## config.mk

```make
export PLATFORM = asap7
export DESIGN_NAME = nock_increment
export DESIGN_NICKNAME = d
export VERILOG_FILES = /design/src/rtl/nock_increment_pkg.sv /design/src/rtl/nock_increment.sv
export SDC_FILE = /design/constraint.sdc
export NUM_CORES = 1
export LEC_CHECK = 0
export BUFFER_PORTS_ARGS = -buffer_cell BUFx2_ASAP7_75t_R
export CAP_MARGIN = 15
export CORE_MARGIN = 1.2
export CORE_UTILIZATION = 40
export CORNER = TC
export CTS_CLUSTER_DIAMETER = 30
export DETAILED_ROUTE_END_ITERATION = 7
export PLACE_DENSITY_LB_ADDON = 0.25
export SKIP_LAST_GASP = 1
export SYNTH_ARGS = -nofsm -noshare
export SYNTH_HDL_FRONTEND = slang
export SYNTH_SLANG_ARGS = --single-unit
```

## constraint.sdc

```tcl
# times in ps, capacitances in fF
create_clock -name clk -period 1015 [get_ports clk]
set_clock_uncertainty 5 [all_clocks]
set_input_delay 152.25 -clock clk [delete_from_list [all_inputs] [get_ports clk]]
set_output_delay 152.25 -clock clk [all_outputs]
set_load 0.5 [all_outputs]
```

## src/rtl/nock_increment_pkg.sv

```systemverilog
// nock_increment_pkg: shared memory/execute codes for the Nock increment reducer
package nock_increment_pkg;
  localparam int MEM_ADDR_W = 10;
  localparam int MEM_DATA_W = 64;
  localparam int NOUN_W = 28;
  localparam int TAG_W = 8;
  localparam int TAG_TEL_BIT = 0;
  localparam int TAG_EXEC_BIT = 7;
  localparam logic ATOM = 1'b0;
  localparam logic CELL = 1'b1;
  localparam logic [1:0] ATOM_ATOM = 2'b00;
  localparam logic [1:0] CELL_CELL = 2'b11;
  localparam logic [NOUN_W-1:0] NIL = '0;
  localparam logic [NOUN_W-1:0] NOUN_MAX = '1;
  localparam logic [1:0] GET_CONTENTS = 2'd1;
  localparam logic [1:0] SET_CONTENTS = 2'd2;
  localparam logic [3:0] SYS_FUNC_TRAVERSE = 4'h2;
  localparam logic [3:0] SYS_FUNC_EXECUTE = 4'h3;
  localparam logic [3:0] TRAVERSE_POP = 4'h2;
  localparam logic [3:0] EXECUTE_ERROR = 4'hF;
  localparam logic [7:0] ERR_OK = 8'h00;
  localparam logic [7:0] ERR_NOT_BOXED = 8'h01;
  localparam logic [7:0] ERR_OVERFLOW = 8'h02;
  typedef enum logic [2:0] {
    S_IDLE, S_READ_REQ, S_READ_WAIT, S_CALC, S_WRITE_REQ, S_WRITE_WAIT, S_DONE, S_ERROR
  } state_t;
endpackage

```

## src/rtl/nock_increment.sv

```systemverilog
// nock_increment: reduces [4 b] by incrementing the atom in tel (direct or boxed) and writing it back
module nock_increment
  import nock_increment_pkg::*;
(
  input  logic                  clk,
  input  logic                  rst,
  input  logic                  execute,
  input  logic [MEM_ADDR_W-1:0] module_address,
  input  logic [MEM_DATA_W-1:0] module_data,
  input  logic                  mem_ready,
  input  logic [MEM_DATA_W-1:0] read_data1,
  output logic                  mem_execute,
  output logic [MEM_ADDR_W-1:0] address1,
  output logic [1:0]            mem_func,
  output logic [MEM_DATA_W-1:0] write_data,
  output logic                  module_finished,
  output logic [3:0]            execute_return_sys_func,
  output logic [3:0]            execute_return_state,
  output logic [7:0]            error
);
  state_t state_q;
  logic [MEM_ADDR_W-1:0] addr_q;
  logic [NOUN_W-1:0] operand_q, result_d;
  logic [TAG_W-1:0] md_tag, rd_tag;
  logic [NOUN_W-1:0] md_tel, rd_hed, rd_tel;
  logic rd_boxed_atom;
  logic unused_bits;
  assign md_tag = module_data[MEM_DATA_W-1 -: TAG_W];
  assign md_tel = module_data[NOUN_W-1:0];
  assign rd_tag = read_data1[MEM_DATA_W-1 -: TAG_W];
  assign rd_hed = read_data1[2*NOUN_W-1:NOUN_W];
  assign rd_tel = read_data1[NOUN_W-1:0];
  assign unused_bits = ^{md_tag[TAG_W-1:1], module_data[2*NOUN_W-1:NOUN_W], rd_tag[6:2]};
  // a pointer target is a usable operand only if it is a plain boxed atom: [n ~], not marked for execution
  assign rd_boxed_atom = (rd_tag[1:0] == ATOM_ATOM) && !rd_tag[TAG_EXEC_BIT] && (rd_tel == NIL);
  always_comb result_d = operand_q + 1'b1;
  always_ff @(posedge clk) begin
    if (rst) begin
      state_q <= S_IDLE;
      addr_q <= '0;
      operand_q <= '0;
      mem_execute <= 1'b0;
      address1 <= '0;
      mem_func <= '0;
      write_data <= '0;
      module_finished <= 1'b0;
      execute_return_sys_func <= '0;
      execute_return_state <= '0;
      error <= ERR_OK;
    end else begin
      mem_execute <= 1'b0;
      case (state_q)
        S_IDLE: if (execute) begin
          addr_q <= module_address;
          error <= ERR_OK;
          if (md_tag[TAG_TEL_BIT] == ATOM) begin
            operand_q <= md_tel;
            state_q <= S_CALC;
          end else begin
            mem_execute <= 1'b1;
            address1 <= md_tel[MEM_ADDR_W-1:0];
            mem_func <= GET_CONTENTS;
            state_q <= S_READ_REQ;
          end
        end
        S_READ_REQ: begin
          mem_func <= '0;
          state_q <= S_READ_WAIT;
        end
        S_READ_WAIT: if (mem_ready) begin
          if (rd_boxed_atom) begin
            operand_q <= rd_hed;
            state_q <= S_CALC;
          end else begin
            error <= ERR_NOT_BOXED;
            execute_return_sys_func <= SYS_FUNC_EXECUTE;
            execute_return_state <= EXECUTE_ERROR;
            module_finished <= 1'b1;
            state_q <= S_ERROR;
          end
        end
        S_CALC: if (operand_q == NOUN_MAX) begin
          error <= ERR_OVERFLOW;
          execute_return_sys_func <= SYS_FUNC_EXECUTE;
          execute_return_state <= EXECUTE_ERROR;
          module_finished <= 1'b1;
          state_q <= S_ERROR;
        end else begin
          mem_execute <= 1'b1;
          address1 <= addr_q;
          mem_func <= SET_CONTENTS;
          write_data <= {{(TAG_W-2){1'b0}}, ATOM_ATOM, result_d, NIL};
          state_q <= S_WRITE_REQ;
        end
        S_WRITE_REQ: begin
          mem_func <= '0;
          write_data <= '0;
          state_q <= S_WRITE_WAIT;
        end
        S_WRITE_WAIT: if (mem_ready) begin
          execute_return_sys_func <= SYS_FUNC_TRAVERSE;
          execute_return_state <= TRAVERSE_POP;
          module_finished <= 1'b1;
          state_q <= S_DONE;
        end
        default: if (!execute) begin
          module_finished <= 1'b0;
          state_q <= S_IDLE;
        end
      endcase
    end
  end
endmodule

```

==> Word-level counts from Yosys, hierarchy flattened <==
Cells that the tools add are included.
Widths: inputs -> output; s select.
{ "totals": {"register_bits": 135, "latch_bits": 0, "ramBits": 0, "rom_bits": 0, "input_bits": 142, "out_inout_bits": 94, "elab_cells": 100, "mem_count": 0} }
{ "classes": {"addsub": 1, "mul": 0, "n_div": 0, "magnitude_cmp": 0, "n_eq_ne": 17, "shift": 0, "n_mux": 47, "bitwise": 1, "n_reduce_logical": 23} }
{ "ops": {"columns": ["cell", "n"], "rows": [
  ["$pmux 64 s2", 1],
  ["$mux 28", 4],
  ["$mux 64", 1],
  ["$pmux 28 s2", 1],
  ["$mux 8", 4],
  ["$mux 10", 3],
  ["$add 28x1->28 const B", 1],
  ["$eq 28x28->1 const B", 1],
  ["$logic_not 28->1", 1],
  ["$mux 4", 7],
  ["$pmux 4 s3", 2],
  ["$pmux 8 s3", 1],
  ["$pmux 10 s2", 1],
  ["$ne 2x2->1 const B", 9],
  ["$pmux 3 s6", 1],
  ["$mux 3", 5],
  ["$reduce_and 5->1", 3],
  ["$reduce_and 4->1", 3],
  ["$mux 2", 5],
  ["$reduce_bool 3->1", 3],
  ["$mux 1", 8],
  ["$ne 7x1->1 const B", 1],
  ["$eq 3x2->1 const B", 2],
  ["$eq 3x3->1 const B", 2],
  ["15 further kinds", 19]
]} }

==> Logic depth before layout (Yosys ltp) <==
Gate-level depths: netlist of run 1.
{ "logic_depth": {"depth_word": 6, "ltp_mapped": 10, "mapped_depth_nobuf": 6} }

==> Worst setup path before layout of run 1 <==
OpenSTA, ideal clock, no wires.
{ "synth_path": {"kind": "input to register", "from": "in read_data1[20]", "to": "reg operand_q[8]", "setup_time_ps": 20.2, "arrival_ps": 421.5, "required_time_ps": 989.8, "setup_slack_ps": 568.4, "cell_stages": 8, "path_cell_list": "OR4x1 OR5x1 OR5x1 NOR3x1 BUFx2 BUFx2 OR3x1 OA211x2"} }
{ "synth_via": {"elab_chain_cells": 4} }
{ "synth_rtl": {"columns": ["item", "line", "text"], "rows": [
  ["start: declaration", "nock_increment.sv:11", "input logic [MEM_DATA_W-1:0] read_data1,"],
  ["$logic_not 28->1", "nock_increment.sv:35", "assign rd_boxed_atom = (rd_tag[1:0] == ATOM_ATOM) && !rd_tag[TAG_EXEC_BIT] && (rd_tel == NIL);"],
  ["$logic_and 1x1->1", "nock_increment.sv:35", null],
  ["$ne 2x2->1 (no source line)", null, null],
  ["$reduce_and 5->1 (no source line)", null, null],
  ["end signal: assignment", "nock_increment.sv:57", "operand_q <= md_tel;"],
  ["end signal: assignment", "nock_increment.sv:72", "operand_q <= rd_hed;"],
  ["end: declaration", "nock_increment.sv:23", "logic [NOUN_W-1:0] operand_q, result_d;"]
]} }
No other way between the ends.
A chain may end at the register's enable or synchronous reset.

==> Worst setup path after layout of run 1 <==
Same ends and word-level chain as after synthesis.

==> results of run 1 <==
per-layer routing:
layer  vias up  track usage
M1        2289            -
M2        2978        0.180
M3         391        0.146
M4         132       0.0324
M5           0       0.0410
M6           0            0
M7           -            0
worst max-delay path: stages:
cell     delay, ps
BUFx2           15
OR4x1           37
OR5x1           46
OR5x1           63
NOR3x1          95
NOR2x1         155
OA211x2         64
final cells by class:
class	count	area, sq um
clock inverter	1	0.0729
inverter	77	3.37
tie	44	1.92
sequential	87	25.4
timing repair buffer	154	11.3
tap	100	2.92
clock buffer	15	1.79
fill	1012	98.0
multi-input combinational	365	39.7
cell families (layout without fill, tap and decap cells):
group,count (synthesis),after routing,share of synthesized area
xor+xnor,11,11,0.0233
simple gates,184,184,0.222
flops,87,87,0.336
compound gates,170,170,0.280
other cells,1,44,0.000579
buf+inv,171,247,0.139
cell usage in the layout, fill, tap and decap left out, types with 7 or more instances in the layout:
| cell | Yosys | routed |
|---|---|---|
| DFFHQNx1 | 87 | 87 |
| AO32x1 | 12 | 12 |
| OR5x1 | 7 | 7 |
| NOR2x1 | 10 | 10 |
| XOR2x2 | 8 | 8 |
| AO21x1 | 23 | 23 |
| AOI211x1 | 22 | 22 |
| TIELOx1 | 1 | 44 |
| OAI21x1 | 14 | 14 |
| BUFx4 | 0 | 9 |
| OA21x2 | 20 | 20 |
| AOI21x1 | 19 | 19 |
| OR4x1 | 14 | 14 |
| AOI221x1 | 10 | 10 |
| NAND2x1 | 65 | 65 |
| AND3x1 | 14 | 14 |
| OA211x2 | 46 | 46 |
| BUFx2 | 85 | 153 |
| AND2x2 | 21 | 21 |
| OR3x1 | 45 | 45 |
| INVx1 | 77 | 77 |
sequential cells by signal (all words and copies together), names as in the netlist:
name / cells
operand_q: 28
write_data: 28
addr_q: 10
address1: 10
state_q: 3
error: 2
execute_return_state: 2
mem_func: 2
mem_execute: 1
module_finished: 1
worst max path at each step:
stage	slack (ps)	startpoint	to	depth (start not counted)
after global routing	414	read_data1[20]	operand_q[9]$_SDFFE_PP0P_	7
final	430	read_data1[20]	operand_q[8]$_SDFFE_PP0P_	7
after detailed placement	368	read_data1[20]	operand_q[9]$_SDFFE_PP0P_	7
after global placement	377	read_data1[20]	operand_q[9]$_SDFFE_PP0P_	7
after CTS	435	read_data1[20]	operand_q[8]$_SDFFE_PP0P_	7
after floorplan	568	read_data1[20]	operand_q[8]$_SDFFE_PP0P_	8
stage by stage:
stage / utilization / hold WS, ps / total power [mW] / instance area (sq um)
6_report: 0.468 / 57.0 / 0.395 / 86.4
4_1_cts: 0.468 / 56.9 / 0.397 / 86.4
2_1_floorplan: - / 53.8 / 0.311 / 77.4
3_5_place_dp: 0.458 / 55.4 / 0.334 / 84.5
5_1_grt: 0.468 / 58.1 / 0.411 / 86.4
3_3_place_gp: 0.458 / 56.1 / 0.332 / 84.5
power by group:
part / total (mW) / internal, mW / switching, mW / leakage [nW]
clock network: 0.0666 / 0.0324 / 0.0342 / 2.34
registers: 0.160 / 0.139 / 0.0210 / 19.3
logic: 0.169 / 0.0776 / 0.0914 / 51.8
==> results_dict.tcl, run 1 <==
set metrics [dict create \
    status "finished, final reports clean" \
    clkSinkCount 87 \
    setup_viol 0 \
    hold_violations 0 \
    syn_area_sq_um 75.6 \
    die_w_um 16.1 \
    critPathMaxFanout 29 \
    cts_tree "done" \
    port_buffers 151 \
    cts.path.max_buffers 2 \
    drv_slew 0 \
    cts_htree_levels 3 \
    reg2reg_depth 4 \
    rows 50 \
    powerDensity_mw_per_mm2 4580 \
    drt_iter0_markers 86 \
    ys.flop_type "DFFHQNx1" \
    drt-m2-wl_um 690 \
    ys_types 30 \
    fp.dieArea_sq_um 261 \
    r2r-start "state_q[1]$_SDFFE_PP0P_" \
    async_flop_share 0 \
    grt-ovfl-total 0 \
    diodes 0 \
    drc 0 \
    grtUsageTotal 0.0810 \
    power_leakage_nw 73.5 \
    yosysTopAreaCellShare 0.336 \
    synth_most_common_cell "DFFHQNx1" \
    tightest_slew_ps 245 \
    numCtsBuffers 9 \
    clock.fmax_mhz 1710 \
    chipHeight_um 16.1 \
    end_kind "flop" \
    hold_end "operand_q[25]$_SDFFE_PP0P_" \
    synth_seq_cells 87 \
    grt_pass1_wl_mm 2.75 \
    syn_area_per_cell_sq_um 0.121 \
    pre_cts_slack_ps 368 \
    route.m4.wl_um 159 \
    hp-start "operand_q[25]$_SDFFE_PP0P_" \
    critical_path_required_ps 1067 \
    cts_setup_buffers 0 \
    relSlewSlack 0.233 \
    yosysTopAreaCell "DFFHQNx1" \
    vias 5790 \
    cts_hold_buf 0 \
    hp-class "reg -> reg" \
    drive_gt1_frac 0.370 \
    start_util 0.410 \
    ir_worst_vdd_uv 1310 \
    synth_cells 624 \
    timing.rr.end "operand_q[8]$_SDFFE_PP0P_" \
    root_buffer "BUFx4" \
    synthTopCellsByCount "87 x DFFHQNx1, 85 x BUFx2, 77 x INVx1" \
    ys_seq_area_frac 0.336 \
    crit_type "in -> reg" \
    clk_pin_slew_worst_paths_ps 27 \
    vias_per_cell 6.87 \
    yosys_warnings 1 \
    io_pins 236 \
    syn2layout_area_growth_pct 14.3 \
    fin_crit_sh 0.577 \
    dp.cells 827 \
    coreArea_sq_um 184 \
    worstHoldPathCells 1 \
    nets 880 \
    wl_m3_um 756 \
    clock_latency_ps 66 \
    cap_viol_max_count 0 \
    gp_congestion 0.513 \
    first_pass_iters 3 \
    ant_nets 0 \
    finalNonFillerCells 843 \
    post-route-min-period_ps 585 \
    top_layer_used "M5" \
    critPathLaunchType "input pin" \
    r2r_slack_ps 478 \
    dpl.hpwl_mm 1.33 \
    grt_pass1_vias 5650 \
    crit_arrival_ps 638 \
    rsz0062_at_grt "false" \
    fin_tns_setup_ps 0 \
    yosys-top-cells-area "DFFHQNx1 34%, BUFx2 8.2%, NAND2x1 7.5%, OA211x2 7.1%, OR3x1 5.2%" \
    cts.repair.resized 0 \
    fin_ws_ps 430 \
    wl_per_cell_um 2.07 \
    wl_mm 1.75 \
    grt_max_degree 58 \
]
No activity file was read; power rests on OpenSTA's default activity.
==> run 2: changes to the inputs <==
==> constraint.sdc (replaced) <==
# times in ps, capacitances in fF
create_clock -name clk -period 500 [get_ports clk]
set_clock_uncertainty 5 [all_clocks]
set_input_delay 75 -clock clk [delete_from_list [all_inputs] [get_ports clk]]
set_output_delay 75 -clock clk [all_outputs]
set_load 0.5 [all_outputs]
==> results_dict.tcl, run 2 (synthesis gave the netlist of run 1 again) <==
set metrics [dict create \
    critPathMaxFanout 36 \
    status "finished, final reports clean" \
    powerDensity_mw_per_mm2 9030 \
    clock_latency_ps 65 \
    rows 50 \
    grt_pass1_wl_mm 2.75 \
    critical_path_required_ps 560 \
    relSlewSlack 0.265 \
    nets 886 \
    setup_viol 0 \
    gp_congestion 0.514 \
    m4_usage 0.0353 \
    cts_hold_buf 0 \
    fp.dieArea_sq_um 261 \
    numCtsBuffers 9 \
    diodes 0 \
    rsz0062_at_grt "false" \
    die_w_um 16.1 \
    final_cell_mix "154 x BUFx2, 87 x DFFHQNx1, 77 x INVx1" \
    hp-class "in -> reg" \
    crit_arrival_ps 512 \
    clk_pin_slew_worst_paths_ps 25 \
    cts_setup_buffers 0 \
    post-route-min-period_ps 452 \
    grt_pass1_vias 5699 \
    io_pins 236 \
    drive_gt1_frac 0.373 \
    grtUsageTotal 0.0812 \
    coreArea_sq_um 184 \
    ant_nets 0 \
    mostFrequentLayoutCell "BUFx2" \
    fin_tns_setup_ps 0 \
    vias_per_cell 6.83 \
    ir_worst_vdd_uv 2510 \
    port_buffers 151 \
    grt_use_m2 0.177 \
    vias 5784 \
    syn2layout_area_growth_pct 14.3 \
    wl_per_cell_um 2.08 \
    cts.path.max_buffers 2 \
    fin_crit_sh 0.903 \
    clkSinkCount 87 \
    cts_htree_levels 3 \
    fin_util 0.468 \
    cap_viol_max_count 0 \
    end_kind "flop" \
    drt_iter0_markers 98 \
    chipHeight_um 16.1 \
    power_leakage_nw 73.6 \
    top_regs "operand_q x28, write_data x28" \
    grt_max_degree 57 \
    start_util 0.410 \
    cts.repair.resized 0 \
    hold_violations 0 \
    first_pass_iters 3 \
    cts_tree "done" \
    gr-usage-m3 0.149 \
    grt-ovfl-total 0 \
    drv_slew 0 \
    top_usage_layer "M2" \
    critPathLaunchType "flop" \
    wl_mm 1.76 \
    dpl.hpwl_mm 1.35 \
    crit_type "reg -> reg" \
    clock.fmax_mhz 2210 \
    root_buffer "BUFx4" \
    drc 0 \
    power_mw 0.780 \
    tightest_slew_ps 235 \
]
## run 2: metal layers
metal | vias to the layer above | wire length (um)
M1 | 2299 | -
M2 | 2973 | 679
M3 | 375 | 783
M4 | 137 | 166
M5 | 0 | 129
M6 | 0 | 0
M7 | - | 0
## run 2: final cells by class
class / count / area [sq um]
clock inverters: 1 / 0.0729
repair buffers: 160 / 11.8
flip-flops and latches: 87 / 25.4
fillers: 1028 / 98.1
well taps: 100 / 2.92
tie cells: 44 / 1.92
clock buffers: 13 / 1.25
inverters: 77 / 3.37
multi-input cells: 365 / 39.7
## run 2: worst max-delay path, cell delays in order, from the launching register on
cell      delay, ps
DFFHQNx1         74
OR4x1            68
OR5x1            77
OR4x1            54
OA21x2           74
OA211x2          68
OA21x2           25
## run 2: worst paths after layout
kind	start	endpoint	slack, ps	cells past startpoint
worst max register to register	operand_q[0]$_SDFFE_PP0P_	write_data[39]$_SDFFE_PP0P_	48	6
worst max-delay path	operand_q[0]$_SDFFE_PP0P_	write_data[39]$_SDFFE_PP0P_	48	6
worst min register to register	operand_q[26]$_SDFFE_PP0P_	operand_q[26]$_SDFFE_PP0P_	57	1
worst min-delay path	module_address[6]	addr_q[6]$_SDFFE_PP0P_	34	2
## run 2: report_power, final
group	switching, mW	leakage [nW]	internal [mW]
Sequential	0.0430	19.3	0.282
Clock	0.0662	1.49	0.0428
Combinational	0.186	52.7	0.160
Total	0.295	73.6	0.485
## run 2: per-stage QoR
stage	setup slack (ps)	instance area [sq um]	cells	hold slack [ps]
finish	48.4	86.4	847	34.1
CTS	51.0	86.4	847	31.6
global placement	56.7	85.1	833	56.4
floorplan	124	77.4	667	53.8
detailed placement	53.5	85.1	833	55.8
global route	38.5	86.4	847	28.5
==> run 3: changes to the inputs <==
--- a/config.mk
+++ b/config.mk
@@ -8,9 +8,9 @@
 export BUFFER_PORTS_ARGS = -buffer_cell BUFx2_ASAP7_75t_R
 export CAP_MARGIN = 15
 export CORE_MARGIN = 1.2
-export CORE_UTILIZATION = 40
+export CORE_UTILIZATION = 46
 export CORNER = TC
-export CTS_CLUSTER_DIAMETER = 30
+export CTS_CLUSTER_DIAMETER = 8
 export DETAILED_ROUTE_END_ITERATION = 7
 export PLACE_DENSITY_LB_ADDON = 0.25
 export SKIP_LAST_GASP = 1
==> results_dict.tcl, run 3 (synthesis gave the netlist of run 1 again) <==
set metrics [dict create \
    crit_arrival_ps 510 \
    grtUsageTotal 0.0887 \
    power_leakage_nw 74.5 \
    relSlewSlack 0.257 \
    hp-start "module_address[2]" \
    cts.repair.resized 0 \
    critPathLaunchType "flop" \
    drive_gt1_frac 0.374 \
    fin_area_sq_um 86.6 \
    grt-ovfl-total 0 \
    final_cell_mix "151 x BUFx2, 87 x DFFHQNx1, 77 x INVx1" \
    io_pins 236 \
    mostFrequentLayoutCell "BUFx2" \
    wl_per_cell_um 2.06 \
    die_w_um 15.2 \
    timing.rr.end "write_data[39]$_SDFFE_PP0P_" \
    clock_latency_ps 65 \
    setup_viol 0 \
    drv_slew 0 \
    vias 5868 \
    rows 46 \
    cts_setup_buffers 0 \
    hp-class "in -> reg" \
    end_kind "flop" \
    clkSinkCount 87 \
    cap_viol_max_count 0 \
    hold_end "addr_q[2]$_SDFFE_PP0P_" \
    cts_htree_levels 3 \
    fin_tns_setup_ps 0 \
    nets 886 \
    dpl.hpwl_mm 1.32 \
    fin_crit_sh 0.908 \
    ir_worst_vdd_uv 2800 \
    place_area_sq_um 84.8 \
    coreArea_sq_um 158 \
    wl_mm 1.73 \
    worstHoldPathCells 2 \
    ant_nets 0 \
    top_regs "operand_q x28, write_data x28" \
    reg2reg_depth 6 \
    clk_pin_slew_worst_paths_ps 27 \
    syn2layout_area_growth_pct 14.6 \
    diodes 0 \
    fp.dieArea_sq_um 232 \
    critPathMaxFanout 35 \
    cts_hold_buf 0 \
    hold_violations 0 \
    chipHeight_um 15.2 \
    drt_iter0_markers 136 \
    crit_type "reg -> reg" \
    powerDensity_mw_per_mm2 9250 \
    numCtsBuffers 9 \
    gp_congestion 0.540 \
    clock.fmax_mhz 2200 \
    cts.path.max_buffers 2 \
    first_pass_iters 4 \
    status "finished, final reports clean" \
    start_util 0.477 \
    post-route-min-period_ps 454 \
    grt_max_degree 58 \
    fillers 873 \
    grt_pass1_wl_mm 2.67 \
    r2r-start "operand_q[0]$_SDFFE_PP0P_" \
    grt_pass1_vias 5615 \
    cts_tree "done" \
    tightest_slew_ps 238 \
    r2r_slack_ps 46 \
    pre_cts_slack_ps 56.9 \
    root_buffer "BUFx4" \
    fin_ws_ps 46.1 \
    port_buffers 151 \
    critical_path_required_ps 556 \
    vias_per_cell 6.99 \
    drc 0 \
    rsz0062_at_grt "false" \
]
==> run 3: changes by cell type in the layout (fill, tap and decap cells not counted) <==
cell	before	now
BUFx2	154	151
INVx3	1	3
INVx5	0	1
BUFx24	0	1
==> run 3: area by class of cell <==
type	instances	area (sq um)	share of cell area
Sequential cell	87	25.4	0.293
Multi-Input combinational cell	365	39.7	0.458
Tap cell	92	2.68	0.0310
Tie cell	44	1.92	0.0222
Inverter	77	3.37	0.0389
Timing Repair Buffer	160	11.8	0.136
Clock buffer	11	1.47	0.0170
Clock inverter	4	0.321	0.00370
==> run 3: metal layers <==
layer	wire length, um	track usage	vias to the layer above	part of all wire
M1	-	-	2300	-
M2	625	0.193	3034	0.36
M3	774	0.162	409	0.45
M4	197	0.0397	125	0.11
M5	132	0.0417	0	0.076
M6	0	0	0	0
M7	0	0	-	0
==> run 3: stage by stage <==
stage | util | instances | hold WS, ps | total power, mW
after floorplan | - | 667 | 53.8 | 0.631
after global placement | 0.536 | 825 | 56.5 | 0.675
after detailed placement | 0.536 | 825 | 56.3 | 0.679
after CTS | 0.547 | 840 | 31.9 | 0.803
after global routing | 0.547 | 840 | 29.4 | 0.831
final | 0.547 | 840 | 32.9 | 0.802
==> run 3: power by group <==
group          internal (mW)  switching [mW]
Clock                 0.0597          0.0716
Combinational          0.160           0.186
Sequential             0.282          0.0428
Total                  0.501           0.300
==> run 3: worst max path at each step <==
stage	startpoint	depth (start not counted)	endpoint	slack [ps]
final	operand_q[0]$_SDFFE_PP0P_	6	write_data[39]$_SDFFE_PP0P_	46
after detailed placement	operand_q[0]$_SDFFE_PP0P_	6	write_data[39]$_SDFFE_PP0P_	57
after CTS	operand_q[0]$_SDFFE_PP0P_	6	write_data[39]$_SDFFE_PP0P_	51
after global routing	operand_q[0]$_SDFFE_PP0P_	6	write_data[39]$_SDFFE_PP0P_	35
after global placement	operand_q[0]$_SDFFE_PP0P_	6	write_data[39]$_SDFFE_PP0P_	59
after floorplan	operand_q[0]$_SDFFE_PP0P_	9	write_data[43]$_SDFFE_PP0P_	124
==> run 3: critical path, cell delays in order, from the launching register on <==
cell and delay, ps:
DFFHQNx1 73, OR4x1 67, OR5x1 77, OR4x1 53, OA21x2 71, OA211x2 69
OA21x2 25
